$ cat config.mk
export PLATFORM = ihp-sg13g2
export DESIGN_NAME = conv_window_sequencer
export DESIGN_NICKNAME = d
export VERILOG_FILES = /design/src/rtl/conv_window_sequencer.sv
export SDC_FILE = /design/constraint.sdc
export NUM_CORES = 1
export LEC_CHECK = 0
export BUFFER_PORTS_ARGS = -buffer_cell sg13g2_buf_4
export CORE_UTILIZATION = 45
export CTS_CLUSTER_DIAMETER = 200
export DETAILED_ROUTE_END_ITERATION = 10
export PLACE_DENSITY_LB_ADDON = 0.3
export SYNTH_ARGS = -nofsm -noshare
export SYNTH_HDL_FRONTEND = slang
export SYNTH_SLANG_ARGS = --single-unit
$ cat constraint.sdc
create_clock -name clock -period 1.75 [get_ports clock]
set_input_delay 0.0875 -clock clock [delete_from_list [all_inputs] [get_ports clock]]
set_output_delay 0.0875 -clock clock [all_outputs]
set_load 0.01 [all_outputs]
$ cat src/rtl/conv_window_sequencer.sv
// Control sequencer for a multi-channel, stride-aware sliding-window convolution
// over a row shift buffer, with tree-latency-matched valid/done flags.
module conv_window_sequencer #(
    parameter int IMG_W         = 6,
    parameter int IMG_H         = 4,
    parameter int K_W           = 3,
    parameter int K_H           = 3,
    parameter int STRIDE        = 1,
    parameter int NUM_CH        = 2,
    parameter int MA_TREE_DEPTH = 4,
    parameter int CNT_BW        = 16,
    parameter int CH_BW         = 1
) (
    input  logic              clock,
    input  logic              reset,
    input  logic              start,
    input  logic              in_valid,
    output logic              busy,
    output logic              shift_en,
    output logic              shift_row_up,
    output logic              window_valid,
    output logic              out_valid,
    output logic [CH_BW-1:0]  channel_sel,
    output logic [CNT_BW-1:0] row_idx,
    output logic [CNT_BW-1:0] col_idx,
    output logic              conv_done
);

    localparam int ROW_MAX = IMG_H - K_H + 1;
    localparam int PH_BW   = (STRIDE > 1) ? $clog2(STRIDE) : 1;
    localparam int DR_BW   = (MA_TREE_DEPTH > 1) ? $clog2(MA_TREE_DEPTH) : 1;

    localparam logic [CNT_BW-1:0] COL_LAST = CNT_BW'(IMG_W - 1);
    localparam logic [CNT_BW-1:0] COL_WIN  = CNT_BW'(K_W - 1);
    localparam logic [CNT_BW-1:0] ROW_LAST = CNT_BW'(ROW_MAX - 1);
    localparam logic [CH_BW-1:0]  CH_LAST  = CH_BW'(NUM_CH - 1);
    localparam logic [PH_BW-1:0]  PH_LAST  = PH_BW'(STRIDE - 1);
    localparam logic [DR_BW-1:0]  DR_LAST  = DR_BW'(MA_TREE_DEPTH - 1);

    typedef enum logic [1:0] {
        IDLE  = 2'd0,
        RUN   = 2'd1,
        DRAIN = 2'd2
    } state_t;

    state_t                   state, state_nxt;
    logic [CNT_BW-1:0]        col, col_nxt;
    logic [CNT_BW-1:0]        row, row_nxt;
    logic [CH_BW-1:0]         ch, ch_nxt;
    logic [PH_BW-1:0]         col_ph, col_ph_nxt;
    logic [PH_BW-1:0]         row_ph, row_ph_nxt;
    logic [DR_BW-1:0]         drain_cnt, drain_nxt;
    logic                     done_pre;
    logic                     col_in_win;
    logic [MA_TREE_DEPTH-1:0] win_pipe;
    logic [MA_TREE_DEPTH-1:0] done_pipe;

    // Written as == / > so a K_W of 1 does not produce an always-true unsigned compare.
    assign col_in_win = (col == COL_WIN) || (col > COL_WIN);

    always_comb begin
        state_nxt    = state;
        col_nxt      = col;
        row_nxt      = row;
        ch_nxt       = ch;
        col_ph_nxt   = col_ph;
        row_ph_nxt   = row_ph;
        drain_nxt    = drain_cnt;
        shift_en     = 1'b0;
        shift_row_up = 1'b0;
        window_valid = 1'b0;
        done_pre     = 1'b0;
        unique case (state)
            IDLE: begin
                if (start) begin
                    state_nxt  = RUN;
                    col_nxt    = '0;
                    row_nxt    = '0;
                    ch_nxt     = '0;
                    col_ph_nxt = '0;
                    row_ph_nxt = '0;
                    drain_nxt  = '0;
                end
            end
            RUN: begin
                if (in_valid) begin
                    shift_en     = 1'b1;
                    window_valid = col_in_win && (col_ph == '0) && (row_ph == '0);
                    if (col_in_win) begin
                        col_ph_nxt = (col_ph == PH_LAST) ? '0 : col_ph + 1'b1;
                    end
                    if (col == COL_LAST) begin
                        shift_row_up = 1'b1;
                        col_nxt      = '0;
                        col_ph_nxt   = '0;
                        row_ph_nxt   = (row_ph == PH_LAST) ? '0 : row_ph + 1'b1;
                        if (row == ROW_LAST) begin
                            row_nxt    = '0;
                            row_ph_nxt = '0;
                            if (ch == CH_LAST) begin
                                // Final advance of the frame: counters are already back at 0.
                                state_nxt = DRAIN;
                                ch_nxt    = '0;
                                done_pre  = 1'b1;
                            end else begin
                                ch_nxt = ch + 1'b1;
                            end
                        end else begin
                            row_nxt = row + 1'b1;
                        end
                    end else begin
                        col_nxt = col + 1'b1;
                    end
                end
            end
            DRAIN: begin
                if (drain_cnt == DR_LAST) begin
                    state_nxt = IDLE;
                    drain_nxt = '0;
                end else begin
                    drain_nxt = drain_cnt + 1'b1;
                end
            end
            default: state_nxt = IDLE;
        endcase
    end

    always_ff @(posedge clock or negedge reset) begin
        if (!reset) begin
            state     <= IDLE;
            col       <= '0;
            row       <= '0;
            ch        <= '0;
            col_ph    <= '0;
            row_ph    <= '0;
            drain_cnt <= '0;
        end else begin
            state     <= state_nxt;
            col       <= col_nxt;
            row       <= row_nxt;
            ch        <= ch_nxt;
            col_ph    <= col_ph_nxt;
            row_ph    <= row_ph_nxt;
            drain_cnt <= drain_nxt;
        end
    end

    // Tree-latency delay lines: free-running, they keep shifting through stalls.
    always_ff @(posedge clock or negedge reset) begin
        if (!reset) begin
            win_pipe  <= '0;
            done_pipe <= '0;
        end else begin
            win_pipe[0]  <= window_valid;
            done_pipe[0] <= done_pre;
            for (int i = 1; i < MA_TREE_DEPTH; i++) begin
                win_pipe[i]  <= win_pipe[i-1];
                done_pipe[i] <= done_pipe[i-1];
            end
        end
    end

    assign busy        = (state != IDLE);
    assign out_valid   = win_pipe[MA_TREE_DEPTH-1];
    assign conv_done   = done_pipe[MA_TREE_DEPTH-1];
    assign channel_sel = ch;
    assign row_idx     = row;
    assign col_idx     = col;

endmodule

==> After elaboration in Yosys (flattened, before gate mapping) <==
Cells that the tools add are included.
{ "totals": {"register_bits": 47, "latchBits": 0, "ram_bits": 0, "rom_bits": 0, "input_bits": 4, "word_cells": 90, "mem_count": 0} }
{ "classes": {"addsub": 6, "n_mul": 0, "div": 0, "magnitude_cmp": 1, "n_eq_ne": 13, "shifts": 0, "n_mux": 46, "bitwise": 2, "reduce_logical": 13} }
{ "op_table": {"columns": ["operator", "n"], "rows": [
  ["16-bit 2-to-1 mux", 6],
  ["16-bit case mux with 2 select lines", 2],
  ["16-bit by 1-bit adder with 16-bit output, second input constant", 2],
  ["1-bit 2-to-1 mux", 25],
  ["16-bit by 1-bit == test with 1-bit output, second input constant", 1],
  ["16-bit by 2-bit == test with 1-bit output, second input constant", 1],
  ["16-bit by 3-bit == test with 1-bit output, second input constant", 1],
  ["16-bit by 2-bit greater-than comparator with 1-bit output, second input constant", 1],
  ["2-bit 2-to-1 mux", 8],
  ["2-bit != test, second input constant", 6],
  ["4-bit AND reduction", 2],
  ["1-bit case mux with 2 select lines", 3],
  ["2-bit case mux with 3 select lines", 1],
  ["6-bit AND reduction", 1],
  ["2-bit nonzero test", 3],
  ["5-bit AND reduction", 1],
  ["2-bit == test, second input constant", 2],
  ["2-bit case mux with 2 select lines", 1],
  ["1-bit adder, second input constant", 3],
  ["3-bit != test, second input constant", 1],
  ["3-bit AND reduction", 1],
  ["2-bit by 1-bit adder with 2-bit output, second input constant", 1],
  ["2-bit by 1-bit == test with 1-bit output, second input constant", 1],
  ["1-bit logical AND", 2],
  ["4 further kinds", 5]
]} }

==> Logic depth before layout (Yosys ltp) <==
Gate-level depths: netlist of the first run.
{ "logic_depth": {"ltp_word": 6, "mapped_depth": 7} }

==> Worst setup path before layout of the first run <==
No wires, ideal clock.
{ "synth_path": {"path_kind": "reg-to-reg", "start": "register row[0], in the netlist row_idx[0]", "end": "register row[15], in the netlist row_idx[15]", "arrival_time_ns": 1.194, "t_required_ns": 1.628, "setup_slack_ns": 0.434, "stages_incl_launch_ff": 6, "n_path_buf": 0, "cell_sequence": "dfrbpq_1 -> nand4_1 -> nor4_1 -> nand3_1 -> nor3_1 -> mux2_1"} }
{ "synth_via": {"elab_chain_len": 5, "elab_cells_between_ends": 6, "classes_between": "add/sub (1); eq/ne (1); mux (4)"} }
{ "synth_rtl": {"columns": ["element", "line", "text"], "rows": [
  ["start, declared", "48", "logic [CNT_BW-1:0] row, row_nxt;"],
  ["start signal, assigned", "140", "row <= row_nxt;"],
  ["16-bit by 1-bit adder with 16-bit output / 16-bit by 1-bit == test with 1-bit output (equally long branches)", "109, 97", null],
  ["16-bit 2-to-1 mux (*)", "97", "if (row == ROW_LAST) begin"],
  ["16-bit 2-to-1 mux (*)", "92", "if (col == COL_LAST) begin"],
  ["16-bit 2-to-1 mux (*)", "86", "if (in_valid) begin"],
  ["16-bit case mux with 2 select lines (*)", "73", "unique case (state)"]
]} }
Mark *: on every way between the ends. The rest lies on a longest branch, timed or not. The select of a mux whose other input is x is not followed.
A chain may end at the register's enable or synchronous reset.

==> Worst setup path in the final report of the first run <==
{ "layout_path": {"start": "register col[1], in the netlist col_idx[1]", "end": "register row[2], in the netlist row_idx[2]"} }
{ "layout_via": {"elab_chain_len": 3} }
{ "layout_rtl": {"columns": ["element", "line", "text"], "rows": [
  ["start, declared", "47", "logic [CNT_BW-1:0] col, col_nxt;"],
  ["start signal, assigned", "139", "col <= col_nxt;"],
  ["16-bit by 3-bit == test with 1-bit output", "92", null],
  ["2-bit != test (no line)", null, null],
  ["4-bit AND reduction (no line)", null, null]
]} }
Every way passes these cells.

==> results.py, run 1 <==
metrics = {
    "synthesis": {
        "syn_avg_cell_area_um2": 16.1,
        "yosysTopAreaCellShare_pct": 50.8,
        "yosysUniqueCellTypes": 26,
        "synth_comb_area_leader": "simple AND/OR/NAND/NOR gates",
        "synth.net_count": 273,
        "synthMuxAreaShare_pct": 4.60,
        "ys_ff_latch": 45,
        "yosys.area.top_type": "dfrbpq_1",
        "synth_compound_area_share_pct": 13.5,
        "syn_area_mm2": 0.00434,
        "ys_seq_area_share_pct": 50.8,
        "synth_xor_area_share_pct": 0,
        "synth_area_leaders": "dfrbpq_1 (51%), o21ai_1 (8.1%), mux2_1 (4.6%)",
        "synth_simple_gate_area_share_pct": 27.7,
        "yosysWarnings": 1,
        "synth_cells": 269,
    },
    "routing": {
        "routed_wl_um": 8570,
        "post_drt_wl_per_cell_um": 25.3,
        "viasPerCell": 6.31,
        "drcViolationCount": 0,
        "vias": 2138,
        "dr.first_iter.drc_count": 107,
        "drtPass1Iterations": 4,
        "postRouteAntennaNets": 0,
    },
    "run": {
        "maxCapViolCount": 0,
    },
    "sta": {
        "fin_skew_ns": 0.00798,
        "setup_viol": 0,
        "tns_ns": 0,
        "worstMarginPinSlew_ns": 0.383,
        "drv_fanout": 0,
        "fmax_ghz": 0.633,
        "slew_viol_final": 0,
        "period_minus_slack_ns": 1.58,
        "hold_viol": 0,
        "holdWs_ns": 0.0656,
        "fin_crit_sh_pct": 90.3,
        "maxSlewHeadroom_pct": 84.7,
        "rsz0062_at_grt": "false",
    },
    "floorplan": {
        "boundaryPins": 43,
        "initial_core_util_pct": 46.9,
        "die_height_um": 133,
        "die_w_um": 133,
        "design.die.area_mm2": 0.0177,
        "std_cell_rows": 25,
        "tap_cells": 0,
        "core_mm2": 0.00925,
    },
    "clock_network": {
        "cts_tree": "built",
        "cts_setup_buffers": 0,
        "cts-root-buf": "buf_4",
        "cts_hold_buf": 0,
        "numCtsBuffers": 9,
        "cts_max_level": 3,
        "clock-sinks": 45,
        "path_clk_slew_ns": 0.05,
        "cts_resized": 0,
        "insertion_delay_ns": 0.23,
        "cts_buffer_depth": 2,
    },
    "power": {
        "leakagePower_uw": 0.278,
        "p_clk_share_pct": 14.7,
        "p_seq_share_pct": 60.1,
        "p_int_uw": 2120,
        "switching_share_pct": 26.0,
        "ir_worst_vdd_v": 0.00489,
        "comb_power_share_pct": 25.3,
        "switching_power_uw": 745,
        "cellPowerDensity_mw_per_mm2": 549,
    },
    "critical_path": {
        "cp_max_fo": 7,
        "arrival_ns": 1.69,
        "worstSetupEndpointType": "register",
        "required_ns": 1.86,
        "path_class": "reg2reg",
        "critPathLaunchType": "register",
    },
    "global_routing": {
        "antenna_found_initial": 0,
        "grt_overflow": 0,
        "grt_usage_pct": 6.97,
        "grt_pass1_vias": 2157,
        "grt_start_max_net_pins": 9,
        "grt_pass1_wl_um": 13900,
    },
    "place": {
        "gp_congestion": 0.504,
        "dp_hpwl_um": 6650,
        "io_buffers": 42,
    },
    "final_layout": {
        "area_growth_pct": 20.1,
        "fillerInstances": 526,
        "multi_input_area_mm2": 0.00199,
        "diodes": 0,
        "final_nets": 342,
        "area.sequential_mm2": 0.00220,
        "drive_gt1_share_pct": 16.8,
    },
    "status": {
        "status": "complete, no violations",
    },
    "min_path": {
        "hold_class": "in2async",
    },
}
-- registers in the layout, indices dropped and copies added, names as in the netlist --
signal,count
channel_sel,1
col_idx,16
done_pipe,4
drain_cnt,2
row_idx,16
state,2
win_pipe,4
-- worst max-delay path, cell delays in order, from the launching register on --
cell and delay, ns:
dfrbpq_1 0.24, nor4_2 0.22, nand4_1 0.24, o21ai_1 0.39, nand4_1 0.21, mux2_1 0.16
-- layout make-up --
cell class / instances / area share (%)
Timing Repair Buffer: 68 / 15.3
Inverter: 14 / 1.46
Clock inverter: 3 / 0.313
Clock buffer: 9 / 2.50
Sequential cell: 45 / 42.3
Multi-Input combinational cell: 200 / 38.1
-- metal layers --
layer	wire length [µm]	track usage, %
Metal5	0	0
Metal4	326	0
Metal3	3750	10.6
Metal2	4490	18.1
-- path summary, 6_finish.rpt --
| check | from | depth (start not counted) | slack [ns] | end |
|---|---|---|---|---|
| max | col_idx[1]$_DFFE_PN0P_ | 5 | 0.17 | row_idx[2]$_DFFE_PN0P_ |
| min | reset | 1 | 0.07 | col_idx[12]$_DFFE_PN0P_ |
| max reg2reg | col_idx[1]$_DFFE_PN0P_ | 5 | 0.17 | row_idx[2]$_DFFE_PN0P_ |
| min reg2reg | win_pipe[2]$_DFF_PN0_ | 0 | 0.20 | win_pipe[3]$_DFF_PN0_ |
| max in group asynchronous | reset | 3 | 1.16 | row_idx[1]$_DFFE_PN0P_ |
| min in group clock | in_valid | 3 | 0.13 | state[0]$_DFFE_PN0P_ |
-- power groups by stage --
stage	registers [µW]	clock network, µW	logic (µW)
floorplan	1730	0	379
finish	1720	420	724
detailed placement	1740	0	724
global placement	1740	0	712
global route	1740	477	806
CTS	1720	431	729
-- logic make-up (layout without fill, tap and decap cells) --
| kind of cell | after synthesis | in the layout |
|---|---|---|
| flops | 45 | 45 |
| simple gates | 128 | 128 |
| buf+inv | 24 | 94 |
| mux | 11 | 11 |
| compound gates | 61 | 61 |
-- cell usage after synthesis --
cell type and count:
a21o_1 6, a21oi_1 12, a221oi_1 1, a22oi_1 3
and2_1 5, and3_1 2, and4_1 1, buf_1 10
dfrbpq_1 45, inv_1 14, mux2_1 11, nand2_1 21
nand2_2 1, nand2b_1 3, nand3_1 14, nand3b_1 3
nand4_1 15, nor2_1 26, nor2b_1 12, nor3_1 7
nor3_2 1, nor4_1 8, nor4_2 3, o21ai_1 39
or2_1 2, or3_1 4
-- through the flow --
| step | setup WS, ns | total power [µW] | instances | util (%) | instance area [µm²] |
|---|---|---|---|---|---|
| finish | 0.170 | 2860 | 339 | 56.4 | 5220 |
| global route | 0.0556 | 3020 | 339 | 56.4 | 5220 |
| CTS | 0.196 | 2880 | 339 | 56.4 | 5220 |
| detailed placement | 0.217 | 2460 | 327 | 54.8 | 5070 |
| global placement | 0.281 | 2450 | 327 | 54.8 | 5070 |
| floorplan | 0.434 | 2110 | 269 | - | 4340 |
-- layout by cell type (no fill, tap or decap) --
cell type and instances:
nand2_2 1, nor3_1 7, nor4_1 8, inv_1 17, nand2b_1 3, or2_1 2, buf_2 1, a221oi_1 1
nand3b_1 3, and3_1 2, and4_1 1, a22oi_1 3, nor4_2 3, nand2_1 21, nor2_1 26, or3_1 4
and2_1 5, nand4_1 15, mux2_1 11, nand3_1 14, buf_4 51, a21o_1 6, nor3_2 1, o21ai_1 39
a21oi_1 12, nor2b_1 12, dfrbpq_1 45, buf_1 25
(Power assumes the default switching activity.)
==> run 2, diff against run 1 <==
--- a/config.mk
+++ b/config.mk
@@ -9,7 +9,7 @@
 export CORE_UTILIZATION = 45
 export CTS_CLUSTER_DIAMETER = 200
 export DETAILED_ROUTE_END_ITERATION = 10
-export PLACE_DENSITY_LB_ADDON = 0.3
+export PLACE_DENSITY = 0.67
 export SYNTH_ARGS = -nofsm -noshare
 export SYNTH_HDL_FRONTEND = slang
 export SYNTH_SLANG_ARGS = --single-unit
==> run 2 against run 1 <==
Register-to-register slack about the same. Final cell count decreased by 0.29%. First-iteration DRC count increased by 14%. Global-route usage decreased by 0.069 points. Cell area about the same. Critical path depth increased by 1. Critical endpoint is now row_idx[14]$_DFFE_PN0P_. Largest power group unchanged.
==> results.py, run 2 (synthesis results as in run 1) <==
metrics = {
    "clock_network": {
        "cts_tree": "built",
        "cts-root-buf": "buf_4",
        "cts_hold_buf": 0,
        "clock-sinks": 45,
        "numCtsBuffers": 9,
        "path_clk_slew_ns": 0.05,
        "insertion_delay_ns": 0.23,
        "cts_setup_buffers": 0,
        "cts_resized": 0,
        "cts_buffer_depth": 2,
        "cts_max_level": 3,
    },
    "power": {
        "cellPowerDensity_mw_per_mm2": 550,
        "leakagePower_uw": 0.281,
        "ir_worst_vdd_v": 0.00278,
        "total_power_uw": 2870,
    },
    "floorplan": {
        "die_height_um": 133,
        "core_mm2": 0.00925,
        "design.die.area_mm2": 0.0177,
        "die_w_um": 133,
        "std_cell_rows": 25,
        "initial_core_util_pct": 46.9,
        "tap_cells": 0,
        "boundaryPins": 43,
    },
    "final_layout": {
        "fillerInstances": 509,
        "diodes": 0,
        "final_nets": 341,
        "area_growth_pct": 20.1,
        "most-common-layout-cells": "buf_4 (51), dfrbpq_1 (45), o21ai_1 (39), nor2_1 (26), buf_1 (22)",
        "layout_commonest_cell": "buf_4",
        "area.sequential_mm2": 0.00220,
        "multi_input_area_mm2": 0.00199,
        "postLayoutCellArea_mm2": 0.00521,
        "drive_gt1_share_pct": 17.5,
    },
    "run": {
        "maxCapViolCount": 0,
    },
    "sta": {
        "rsz0062_at_grt": "false",
        "hold_viol": 0,
        "setup_viol": 0,
        "drv_fanout": 0,
        "slew_viol_final": 0,
        "fin_skew_ns": 0.00800,
        "period_minus_slack_ns": 1.57,
        "tns_ns": 0,
        "fmax_ghz": 0.638,
        "holdWs_ns": 0.0521,
        "fin_crit_sh_pct": 89.5,
        "fin_ws_ns": 0.183,
        "maxSlewHeadroom_pct": 86.4,
        "worstMarginPinSlew_ns": 0.341,
    },
    "global_routing": {
        "grt_overflow": 0,
        "grt_start_max_net_pins": 9,
        "grt_pass1_wl_um": 13900,
        "antenna_found_initial": 0,
        "grt_pass1_vias": 2219,
        "grt_usage_pct": 6.90,
    },
    "routing": {
        "wl_metal3_um": 3940,
        "post_drt_wl_per_cell_um": 24.6,
        "route.metal4.wl_um": 97,
        "viasPerCell": 6.39,
        "postRouteAntennaNets": 0,
        "dr.first_iter.drc_count": 122,
        "drtPass1Iterations": 4,
        "routed_wl_um": 8320,
        "vias": 2161,
        "metal2_length_um": 4280,
        "drcViolationCount": 0,
    },
    "place": {
        "dp_hpwl_um": 6360,
        "place_area_mm2": 0.00507,
        "pre_cts_slack_ns": 0.250,
        "gp_congestion": 0.492,
        "io_buffers": 42,
    },
    "critical_path": {
        "cp_max_fo": 7,
        "slowest_stage": "nand4_1",
        "required_ns": 1.87,
        "critPathLaunchType": "register",
        "arrival_ns": 1.68,
        "crit_chain": "nor4_2, nand4_1, o21ai_1, buf_1, nand4_1, mux2_1",
        "worstSetupEndpointType": "register",
        "path_class": "reg2reg",
        "max_stage_delay_ns": 0.27,
        "crit_path_frequent_cell": "nand4_1",
    },
    "status": {
        "status": "complete, no violations",
    },
    "min_path": {
        "hold_class": "in2async",
    },
}
-- run 2: changes by cell type in the layout (fill, tap and decap cells not counted), sizes merged --
cell	previous run	this run
buf	77	76
-- run 2: critical path, delay by kind of cell (launching register included) --
family | cells | cell delay [ns]
AND/OR/NAND/NOR | 3 | 0.70
flip-flops | 1 | 0.25
buffers and inverters | 1 | 0.19
multiplexers | 1 | 0.17
AO/OA/AOI/OAI | 1 | 0.14
-- run 2: final cells by class --
type | instances | share of cell area [%]
inverter | 14 | 1.46
sequential | 45 | 42.3
multi-input combinational | 200 | 38.1
timing repair buffer | 67 | 15.3
clock buffer | 9 | 2.51
clock inverter | 3 | 0.313
-- run 2: through the flow --
stage / utilization, % / instances
floorplan: - / 269
global placement: 54.7 / 326
detailed placement: 54.7 / 326
CTS: 56.3 / 338
global route: 56.3 / 338
finish: 56.3 / 338
-- run 2: report_power, final --
group          total [µW]  internal, µW  switching, µW
clock network         425           194            230
registers            1730          1610            127
logic                 707           319            388
-- run 2: metal layers --
| layer | part of all wire (%) | vias to the layer above | GRT usage [%] |
|---|---|---|---|
| Metal1 | - | 1137 | - |
| Metal2 | 51 | 990 | 17.0 |
| Metal3 | 47 | 34 | 11.2 |
| Metal4 | 1.2 | 0 | 0 |
| Metal5 | 0 | - | 0 |
-- run 2: path summary, 6_finish.rpt --
path	start	slack [ns]	endpoint	depth (start not counted)
max	col_idx[1]$_DFFE_PN0P_	0.18	row_idx[14]$_DFFE_PN0P_	6
max in group asynchronous	reset	1.17	row_idx[12]$_DFFE_PN0P_	3
min	reset	0.05	col_idx[11]$_DFFE_PN0P_	1
min reg2reg	done_pipe[1]$_DFF_PN0_	0.19	done_pipe[2]$_DFF_PN0_	0
max reg2reg	col_idx[1]$_DFFE_PN0P_	0.18	row_idx[14]$_DFFE_PN0P_	6
min in group clock	in_valid	0.12	state[0]$_DFFE_PN0P_	3
==> run 3, diff against run 2 <==
--- a/config.mk
+++ b/config.mk
@@ -10,6 +10,8 @@
 export CTS_CLUSTER_DIAMETER = 200
 export DETAILED_ROUTE_END_ITERATION = 10
 export PLACE_DENSITY = 0.67
+export SETUP_SLACK_MARGIN = 0.2
+export SKIP_LAST_GASP = 1
 export SYNTH_ARGS = -nofsm -noshare
 export SYNTH_HDL_FRONTEND = slang
 export SYNTH_SLANG_ARGS = --single-unit
==> run 3 against run 2 <==
Clock skew decreased by 0.0016 ns. Register-to-register slack improved by 0.10 ns. Critical path type unchanged. Combinational power is 1% higher. Final cell count grew 0.30%. Via count is 1.2% higher. Utilization grew 0.20 points. Total power is 0.21% higher.
==> results.py, run 3 (synthesis results as in run 1) <==
metrics = {
    "final_layout": {
        "area_growth_pct": 20.5,
        "final_nets": 342,
        "layout_commonest_cell": "buf_4",
        "drive_gt1_share_pct": 18.0,
        "postLayoutCellArea_mm2": 0.00523,
        "diodes": 0,
        "most-common-layout-cells": "buf_4 (51), dfrbpq_1 (45), o21ai_1 (39), nor2_1 (26), buf_1 (23)",
        "final_cells": 339,
    },
    "place": {
        "gp_congestion": 0.492,
        "numPlacedInstances": 326,
        "place_area_mm2": 0.00507,
        "io_buffers": 42,
        "dp_hpwl_um": 6360,
    },
    "routing": {
        "vias": 2186,
        "postRouteAntennaNets": 0,
        "drtPass1Iterations": 4,
        "dr.max_layer_used": "Metal5",
        "viasPerCell": 6.45,
        "dr.first_iter.drc_count": 125,
        "post_drt_wl_per_cell_um": 24.5,
        "wl_metal3_um": 3890,
        "metal2_length_um": 4240,
        "routed_wl_um": 8320,
        "drcViolationCount": 0,
        "route.metal4.wl_um": 177,
    },
    "critical_path": {
        "arrival_ns": 1.58,
        "crit_buf_inv": 1,
        "max_stage_delay_ns": 0.25,
        "cp_max_fo": 7,
        "worstSetupEndpointType": "register",
        "required_ns": 1.86,
        "cp-startpoint": "col_idx[1]$_DFFE_PN0P_",
        "crit_family": "simple AND/OR/NAND/NOR gates",
        "crit_path_frequent_cell": "nand4_1",
        "r2r_slack_ns": 0.28,
        "crit_chain": "nor4_2, nand4_1, o21ai_1, buf_1, nand4_1, mux2_1",
        "path_class": "reg2reg",
        "slowest_stage": "dfrbpq_1",
        "r2r-start": "col_idx[1]$_DFFE_PN0P_",
        "critPathLaunchType": "register",
    },
    "floorplan": {
        "design.die.area_mm2": 0.0177,
        "die_height_um": 133,
        "tap_cells": 0,
        "core_mm2": 0.00925,
        "boundaryPins": 43,
        "initial_core_util_pct": 46.9,
        "die_w_um": 133,
        "std_cell_rows": 25,
    },
    "clock_network": {
        "cts_max_level": 3,
        "numCtsBuffers": 9,
        "cts-root-buf": "buf_4",
        "path_clk_slew_ns": 0.05,
        "cts_buffer_depth": 2,
        "clock-sinks": 45,
        "cts_tree": "built",
        "cts_hold_buf": 0,
        "insertion_delay_ns": 0.23,
    },
    "global_routing": {
        "grt_pass1_wl_um": 13900,
        "grt_usage_pct": 6.90,
        "grt_overflow": 0,
        "grt_pass1_vias": 2219,
        "antenna_found_initial": 0,
        "grt_start_max_net_pins": 9,
    },
    "sta": {
        "holdWs_ns": 0.0536,
        "fin_skew_ns": 0.00644,
        "drv_fanout": 0,
        "hold_viol": 0,
        "fmax_ghz": 0.682,
        "rsz0062_at_grt": "true",
        "slew_viol_final": 0,
        "setup_viol": 0,
        "tns_ns": 0,
        "maxSlewHeadroom_pct": 86.3,
        "worstMarginPinSlew_ns": 0.343,
        "fin_crit_sh_pct": 83.8,
        "period_minus_slack_ns": 1.47,
    },
    "power": {
        "leakagePower_uw": 0.279,
        "cellPowerDensity_mw_per_mm2": 549,
        "ir_worst_vdd_v": 0.00277,
    },
    "run": {
        "maxCapViolCount": 0,
    },
    "min_path": {
        "hold_class": "in2async",
    },
    "status": {
        "status": "complete, no violations",
    },
}
==> run 3: metrics by stage <==
stage                     power (µW)  worst slack [ns]  util (%)
after global placement          2450             0.292      54.7
final                           2870             0.284      56.5
after floorplan                 2110             0.434         -
after CTS                       2880             0.225      56.4
after global routing            3030             0.193      56.5
after detailed placement        2460             0.250      54.7
==> run 3: final cells by class <==
| type | count | area, µm² |
|---|---|---|
| flip-flops and latches | 45 | 2200 |
| multi-input cells | 200 | 2000 |
| clock inverters | 3 | 16.3 |
| inverters | 14 | 76.2 |
| fillers | 511 | 4020 |
| repair buffers | 68 | 804 |
| clock buffers | 9 | 131 |
==> run 3: report_power, final <==
part / switching, µW / internal, µW
Combinational: 391 / 326
Clock: 227 / 194
Sequential: 127 / 1610
==> run 3: routing by layer <==
| layer | up-vias | GRT usage [%] |
|---|---|---|
| Metal5 | - | 0 |
| Metal4 | 4 | 0 |
| Metal3 | 52 | 11.2 |
| Metal2 | 992 | 17.0 |
| Metal1 | 1138 | - |
==> run 3: timing repair <==
item                                    4_1_cts  5_1_grt
pin swaps                                     0        1
endpoints found under the setup margin        1        5
setup buffers                                 0        1
resized for setup                             1        1
==> run 3: final timing paths <==
kind,endpoint,depth (start not counted)
worst max-delay path,row_idx[14]$_DFFE_PN0P_,6
worst min-delay path,col_idx[11]$_DFFE_PN0P_,1
worst max register to register,row_idx[14]$_DFFE_PN0P_,6
worst min register to register,done_pipe[2]$_DFF_PN0_,0
max in group asynchronous,row_idx[12]$_DFFE_PN0P_,3
min in group clock,state[0]$_DFFE_PN0P_,3
